## config.mk

```make
export PLATFORM = asap7
export DESIGN_NAME = gain_channel_scheduler
export DESIGN_NICKNAME = d
export VERILOG_FILES = /design/src/rtl/gain_sched_pkg.sv /design/src/rtl/rr_arbiter.sv /design/src/rtl/gain_channel_scheduler.sv
export SDC_FILE = /design/constraint.sdc
export NUM_CORES = 2
export LEC_CHECK = 0
export BUFFER_PORTS_ARGS = -buffer_cell BUFx2_ASAP7_75t_R
export CAP_MARGIN = 20
export CORE_AREA = 2 2 29.6 29.8
export CORNER = BC
export CTS_BUF_LIST = BUFx16f_ASAP7_75t_R
export DETAILED_ROUTE_END_ITERATION = 8
export DIE_AREA = 0 0 31.6 31.8
export PLACE_DENSITY_LB_ADDON = 0.2
export SETUP_SLACK_MARGIN = 50.0
export SYNTH_ARGS = -nofsm -noshare
export SYNTH_HDL_FRONTEND = slang
export SYNTH_SLANG_ARGS = --single-unit
```

## constraint.sdc

```tcl
# times in ps, capacitances in fF
create_clock -name clk -period 1260 [get_ports clk]
set_clock_uncertainty 10 [all_clocks]
set_input_delay 126 -clock clk [delete_from_list [all_inputs] [get_ports clk]]
set_output_delay 126 -clock clk [all_outputs]
set_load 2 [all_outputs]
```

## src/rtl/gain_sched_pkg.sv

```systemverilog
// rtl/gain_sched_pkg.sv - shared constants and stage-1 slot type for the gain channel scheduler
package gain_sched_pkg;

  localparam int MSB_DEF  = 31;
  localparam int NCH_DEF  = 4;
  localparam int CW_DEF   = $clog2(NCH_DEF);
  localparam int PIPE_LAT = 2;

  // One issued sample waiting for the multiply stage
  typedef struct packed {
    logic              valid;
    logic [CW_DEF-1:0] ch;
    logic [MSB_DEF:0]  gain;
    logic [MSB_DEF:0]  data;
  } s1_slot_t;

endpackage

```

## src/rtl/rr_arbiter.sv

```systemverilog
// rtl/rr_arbiter.sv - round-robin grant selection with a last-granted pointer
module rr_arbiter #(
  parameter int NCH = 4
) (
  input  logic                   clk,
  input  logic                   rst,
  input  logic [NCH-1:0]         req,
  input  logic                   advance,
  output logic [NCH-1:0]         grant,
  output logic [$clog2(NCH)-1:0] grant_idx
);

  localparam int CW = $clog2(NCH);

  logic [CW-1:0] rr_ptr_q;
  logic [CW-1:0] rr_ptr_d;
  logic [CW-1:0] cand;
  logic          found;

  // Search upward from the slot after the last winner; index wraps by truncation
  always_comb begin
    grant     = '0;
    grant_idx = '0;
    cand      = '0;
    found     = 1'b0;
    if (rst && advance) begin
      for (int i = 1; i <= NCH; i++) begin
        cand = rr_ptr_q + CW'(i);
        if (!found && req[cand]) begin
          found     = 1'b1;
          grant_idx = cand;
        end
      end
      if (found) grant[grant_idx] = 1'b1;
    end
    rr_ptr_d = found ? grant_idx : rr_ptr_q;
  end

  // Pointer starts at the top channel so channel 0 wins first
  always_ff @(posedge clk) begin
    if (!rst) rr_ptr_q <= CW'(NCH - 1);
    else      rr_ptr_q <= rr_ptr_d;
  end

endmodule

```

## src/rtl/gain_channel_scheduler.sv

```systemverilog
// rtl/gain_channel_scheduler.sv - per-channel gain registers sharing one multiply stage
module gain_channel_scheduler
  import gain_sched_pkg::*;
#(
  parameter int MSB = MSB_DEF,
  parameter int NCH = NCH_DEF,
  parameter int CW  = $clog2(NCH)
) (
  input  logic                 clk,
  input  logic                 rst,
  input  logic                 param_en,
  input  logic [CW-1:0]        param_ch,
  input  logic [MSB:0]         param_in,
  input  logic [NCH-1:0]       req,
  input  logic [NCH*(MSB+1)-1:0] data_in,
  output logic [NCH-1:0]       grant,
  output logic [MSB:0]         out,
  output logic [CW-1:0]        out_ch,
  output logic                 data_en_out
);

  logic [MSB:0]    gain_q [NCH];
  logic [CW-1:0]   grant_idx;
  s1_slot_t        s1_q;
  s1_slot_t        s1_d;
  logic [MSB:0]    out_q;
  logic [MSB:0]    out_d;
  logic [CW-1:0]   out_ch_q;
  logic            data_en_q;

  rr_arbiter #(.NCH(NCH)) u_arb (
    .clk       (clk),
    .rst       (rst),
    .req       (req),
    .advance   (~param_en),
    .grant     (grant),
    .grant_idx (grant_idx)
  );

  // Gain register file; a write lands before any later issue reads it
  always_ff @(posedge clk) begin
    if (!rst) begin
      for (int k = 0; k < NCH; k++) gain_q[k] <= '0;
    end else if (param_en) begin
      gain_q[param_ch] <= param_in;
    end
  end

  // Capture the winner's sample and gain together so later writes cannot disturb it
  always_comb begin
    s1_d       = '0;
    s1_d.valid = |grant;
    s1_d.ch    = grant_idx;
    s1_d.gain  = gain_q[grant_idx];
    s1_d.data  = data_in[grant_idx*(MSB+1) +: (MSB+1)];
    out_d      = s1_q.gain * s1_q.data;
  end

  // Two-stage pipeline; result registers hold when no new sample arrives
  always_ff @(posedge clk) begin
    if (!rst) begin
      s1_q      <= '0;
      out_q     <= '0;
      out_ch_q  <= '0;
      data_en_q <= 1'b0;
    end else begin
      s1_q      <= s1_d;
      data_en_q <= s1_q.valid;
      if (s1_q.valid) begin
        out_q    <= out_d;
        out_ch_q <= s1_q.ch;
      end
    end
  end

  assign out         = out_q;
  assign out_ch      = out_ch_q;
  assign data_en_out = data_en_q;

endmodule

```

**Word level (Yosys, flattened, before mapping)**

Memories as Yosys holds them, arrays and structs flattened. A register that Yosys moved wholly into a read port is not among the register bits.
Index checks and enable logic that the tools add are counted.

- Add/subtract/negate cells: 3
- Multipliers: 1
- $lt $le $gt $ge: 6
- Shifts and indexed selects: 1
- Muxes and demuxes: 34
- Bitwise gates (word level): 1
- Reduce and logical (&&, ||, !) cells: 11

Operators by type and width:

| cell | count |
|---|---|
| $shiftx A128 B8 Y32 | 1 |
| $mul A32 B32 Y32 | 1 |
| $mux W32 | 1 |
| $reduce_or A32 Y1 | 1 |
| $mux W1 | 19 |
| $lt A2 B3 Y1 const B | 5 |
| $mux W2 | 7 |
| $bmux W1 S2 | 4 |
| $mux W4 | 2 |
| $logic_and A1 B1 Y1 | 5 |
| $add A2 B2 Y2 const B | 2 |
| $logic_not A1 Y1 | 4 |
| $reduce_or A4 Y1 | 1 |
| $add A2 B1 Y2 const B | 1 |
| $demux W1 S2 | 1 |
| $ge A2 B1 Y1 const B | 1 |
| $not A1 Y1 | 1 |

- Register bits: 72
- RAM bits: 128
- Output and inout bits: 39
- Word-level logic and storage cells: 65
- Memories kept: 1

Memory list:

| memory | words | bits a word | read ports | clocked after memory_dff | wr ports | RTL line | source |
|---|---|---|---|---|---|---|---|
| gain_q | 4 | 32 | 1 | 1 | 4 | gain_channel_scheduler.sv:22 | `logic [MSB:0] gain_q [NCH];` |

**Longest topological paths before layout**

- Depth in word-level cells: 24
- Gate-level depth with buffers: 32
- Depth with buffers taken out: 27

**By module**

A second synthesis with hierarchy kept.

- Cells, all modules: 3414
- Area total of the unflattened synthesis: 378.424 sq um

Modules (own cells, without submodules):

| module | instances | cells an instance | area an instance (sq um) | seq. area each (sq um) |
|---|---|---|---|---|
| gain_channel_scheduler | 1 | 3383 | 374.954 | 67.068 |
| rr_arbiter | 1 | 31 | 3.470 | 0.583 |

**Least setup slack after synthesis**

Ideal clock, no wire load.

- Path kind: reg-to-reg
- From: register, netlist name s1_q[33]
- To: register out_q[31], in the netlist out[31]
- Data arrival time: 740.9 ps
- Required time: 1235.0 ps
- Setup slack: 494.0 ps
- Cell stages (with the launch flop): 30
- Path through: DFFHQNx1 -> BUFx2 -> BUFx2 -> BUFx2 -> BUFx2 -> BUFx2 -> NOR2x1 -> FAx1 -> INVx1 -> FAx1 -> INVx1 -> FAx1 -> INVx1 -> FAx1 -> XOR2x2 -> AND3x1 -> NOR2x1 -> FAx1 -> INVx1 -> FAx1 -> OAI22x1 -> AO32x1 -> AO21x1 -> AOI21x1 -> OA211x2 -> OR3x1 -> OA21x2 -> XNOR2x2 -> AO21x1 -> AND2x2

- Longest elaborated chain between the ends: 1

RTL lines:

| what | RTL line | source |
|---|---|---|
| $mul A32 B32 Y32 | gain_channel_scheduler.sv:56 | `out_d = s1_q.gain * s1_q.data;` |
| end signal, assigned | gain_channel_scheduler.sv:70 | `out_q <= out_d;` |
| end, declared | gain_channel_scheduler.sv:26 | `logic [MSB:0] out_q;` |

Every way passes these cells.
A chain may end at the register's enable or synchronous reset.

**Final worst setup path**

- From: register s1_q[4] in the netlist's numbering
- To: register out_q[31], in the netlist out[31]

- Longest elaborated chain between the ends: 1

RTL lines:

| what | RTL line | source |
|---|---|---|
| start, declared | gain_channel_scheduler.sv:24 | `s1_slot_t s1_q;` |
| start signal, assigned | gain_channel_scheduler.sv:62 | `s1_q <= '0;` |
| start signal, assigned | gain_channel_scheduler.sv:67 | `s1_q <= s1_d;` |
| $mul A32 B32 Y32 | gain_channel_scheduler.sv:56 |  |

Every way passes these cells.

==> qor.txt <==
FLOORPLAN
----------------------------------------------------------------------------------------
Die span in x                                                                    31.6 µm
Initial Utilization                                                                49.7%
DIE HEIGHT                                                                       31.8 µm
Number of primary I/O pins                                                           208
Placeable Area                                                                   758 µm²
Placement row count                                                                  102
Full die area                                                                   1000 µm²

TIMING
----------------------------------------------------------------------------------------
Rel. slew slack                                                                   -28.3%
Max-slew violation count                                                              83
Crit path time final                                                              818 ps
Final-report setup violation count                                                     0
Slack of the critical path                                                        442 ps
Final total negative setup slack                                                    0 ps
Worst slack on hold paths                                                        35.1 ps
Period utilization                                                                 65.0%
Final-report hold violation count                                                      0
RSZ-0062 raised after global routing                                                  no
Maximum clock frequency                                                         1220 MHz
Actual transition at the worst max-transition pin                                 411 ps

CLOCK NETWORK
----------------------------------------------------------------------------------------
H-tree lvl count                                                                       1
Clk root buf                                                                BUFx16f_ASAP7_75t_R
Clock slew at the register clock pins of the worst setup and hold paths            14 ps
Resized Gates After CTS                                                                0
CTS Sinks                                                                            232
Later-pin clock latency in the skew report                                         60 ps
CTS tree                                                                            done
Cts bufs inserted                                                                     15
CTS Hold Buffers Added                                                                 0
Post-CTS setup repair buffer count                                                     0
CTS Buffer Depth                                                                       3

SYNTHESIS
----------------------------------------------------------------------------------------
Part of the Yosys area used for sequential elements                                18.0%
Netlist area before placement                                                    377 µm²
Predominant post-synthesis flop cell                                        DFFHQNx1_ASAP7_75t_R
Post-synth net total                                                               3,993
Synth unique cells                                                                    39
Synth Warn #                                                                           1
Flops & latches, synth                                                               232
Post-synthesis area per instance                                               0.110 µm²
Cells after synthesis                                                              3,421
Post-synthesis async set-or-reset flop share                                          0%

CELLS AND AREA
----------------------------------------------------------------------------------------
Fraction of the core area covered by cells at the end of the flow                  51.7%
Share of cells above drive strength 1                                              25.5%
Filler cell count in the final layout                                              4,291
Area growth from synthesis to layout                                               4.17%
Most common cell after layout, fill and taps aside                          INVx1_ASAP7_75t_R
Non-Filler Instances                                                               3,716
Most frequent cells in the layout                                           855 x INVx1_ASAP7_75t_R, 530 x NOR2x1_ASAP7_75t_R, 403 x FAx1_ASAP7_75t_R
Fin nets                                                                           4,023
Number of inserted diodes                                                              0

DETAILED ROUTING
----------------------------------------------------------------------------------------
Routed Wire Length                                                               8.18 mm
First-pass detailed-route iteration total                                              4
Remaining design rule violation count                                                  0
Vias                                                                              24,953
DR WL/cell                                                                       2.20 µm
Initial detailed-routing violation count                                             558
Post-route ant nets                                                                    0
DR vias/cell                                                                        6.72

WORST SETUP PATH
----------------------------------------------------------------------------------------
Reg-to-reg slack, setup                                                           442 ps
Most repeated library cell on the critical path                             FAx1_ASAP7_75t_R
Category of the critical setup timing path                                       reg2reg
Critical Path Start Type                                                            flop
Crit Reg-Reg Endpoint                                                            out[31]
Crit-path max cell delay                                                          122 ps
Cell Chain, Critical Path                                                   NOR2x1, FAx1, INVx1, FAx1, INVx1, FAx1, INVx1, NAND2x1, XNOR2x2, XNOR2x2, XOR2x2, FAx1, INVx1, FAx1, MAJx2, AOI211x1, AO21x1, AOI21x1, OA211x2, OR3x1, OA21x2, XNOR2x2, AO21x1, AND2x2
Peak fanout along the critical path                                                   28
Worst flop-to-flop path startpoint                                               s1_q[4]
Register-to-Register Path Depth                                                       24
Worst endpoint required time                                                     1302 ps
Arrival time at the worst endpoint                                                860 ps
CP endpoint kind                                                                    flop
Slowest cell on crit path                                                   DFFHQNx1_ASAP7_75t_R

PLACE
----------------------------------------------------------------------------------------
Placement Setup Slack                                                             434 ps
Routability-driven placement congestion ratio                                      0.576
Total half-perimeter wirelength after legalization and detailed placement        6.17 mm
Count of input and output buffers                                                    207
Inst Count DP                                                                      3,688

STATUS
----------------------------------------------------------------------------------------
Failing checks                                                              max-slew violations
Result of the run                                                           complete, but fails checks

POWER
----------------------------------------------------------------------------------------
Max VDD drop                                                                     1.37 mV
Pwr per Cell Area                                                            2690 nW/µm²
Leakage                                                                           277 nW

GLOBAL ROUTE
----------------------------------------------------------------------------------------
Vias in the first global route                                                    24,045
M4 capacity usage during global routing                                            2.67%
First-pass GRT wire length                                                       12.8 mm
GRT busiest layer                                                                     M2
Tot GR Track Use                                                                   9.84%
Pin count of the biggest net entering global routing                                 134
Total global routing overflow                                                          0
Routing usage on M2                                                                22.2%
Global-route track usage on M3                                                     21.0%

FLOW RUN
----------------------------------------------------------------------------------------
Number of max-cap violations                                                           0

HOLD PATH
----------------------------------------------------------------------------------------
Worst hold path endpoint                                                    gain_q[3][24]
Launch point of the worst hold path                                         gain_q[3][24]
Min-Delay Path Class                                                             reg2reg
Hold Path Depth                                                                        2

-- cell usage after synthesis (30+ instances only) --
master	instances	area [µm²]
AND2x2_ASAP7_75t_R	131	11.5
INVx1_ASAP7_75t_R	854	37.4
AND3x1_ASAP7_75t_R	146	12.8
AO21x1_ASAP7_75t_R	180	15.7
NOR2x1_ASAP7_75t_R	530	46.4
FAx1_ASAP7_75t_R	403	82.3
XOR2x2_ASAP7_75t_R	74	11.9
NAND2x1_ASAP7_75t_R	113	9.89
OA21x2_ASAP7_75t_R	62	6.33
BUFx2_ASAP7_75t_R	219	16.0
OR3x1_ASAP7_75t_R	62	5.42
MAJx2_ASAP7_75t_R	30	3.94
DFFHQNx1_ASAP7_75t_R	232	67.7
OA211x2_ASAP7_75t_R	120	14.0
XNOR2x2_ASAP7_75t_R	134	21.5
OR2x2_ASAP7_75t_R	65	5.69
-- final cells by class --
| type | count | area, µm² | area share (%) |
|---|---|---|---|
| multi-input cells | 2113 | 255 | 65.1 |
| flip-flops and latches | 232 | 67.7 | 17.2 |
| inverters | 854 | 37.4 | 9.53 |
| repair buffers | 235 | 18.1 | 4.61 |
| well taps | 256 | 7.46 | 1.90 |
| clock buffers | 15 | 4.81 | 1.23 |
| clock inverters | 11 | 1.63 | 0.416 |
-- worst max-delay path, delay by kind of cell (launching register included) --
| kind | cells | cell delay (ps) |
|---|---|---|
| compound gates | 6 | 111 |
| xor+xnor | 4 | 94 |
| fa+ha+maj | 6 | 283 |
| buf+inv | 4 | 82 |
| flops | 1 | 122 |
| simple gates | 4 | 99 |
-- metrics by stage --
| stage | power, W | cell area [µm²] |
|---|---|---|
| final | 0.00106 | 392 |
| after floorplan | 0.000773 | 377 |
| after detailed placement | 0.000837 | 385 |
| after CTS | 0.00106 | 392 |
| after global routing | 0.00109 | 392 |
| after global placement | 0.000836 | 385 |
-- layer usage --
layer,routed length (µm),share of wire (%)
M6,0,0
M3,4180,51
M7,0,0
M4,803,9.8
M2,2980,36
M5,217,2.7
-- kinds of logic (layout without fill, tap and decap cells) --
group,count (synthesis),count (layout),share of synthesized area (%)
flip-flops,232,232,18.0
adder cells (fa/ha/maj),433,433,22.9
XOR/XNOR,211,211,9.00
AO/OA/AOI/OAI,399,399,10.9
buffers and inverters,1076,1115,14.3
AND/OR/NAND/NOR,1070,1070,25.0
-- worst max-delay path by stage --
stage                  start      end  slack (ps)  depth (start not counted)
floorplan           s1_q[33]  out[31]         494                         29
CTS                  s1_q[3]  out[31]         439                         24
finish               s1_q[4]  out[31]         442                         24
global placement     s1_q[3]  out[31]         442                         24
global route         s1_q[4]  out[31]         404                         24
detailed placement   s1_q[3]  out[31]         434                         24
-- where the power goes --
group          total [W]  internal (W)  switching (W)
clock           0.000228      0.000115       0.000113
combinational   0.000494      0.000222       0.000272
sequential      0.000334      0.000302      0.0000325
-- registers in the layout, indices dropped and copies added, names as in the netlist --
register and count:
data_en_out 1, out 32, u_arb.rr_ptr_q 2, gain_q 128, out_ch 2, s1_q 67
Note: power is estimated with default switching activity, not from simulation.
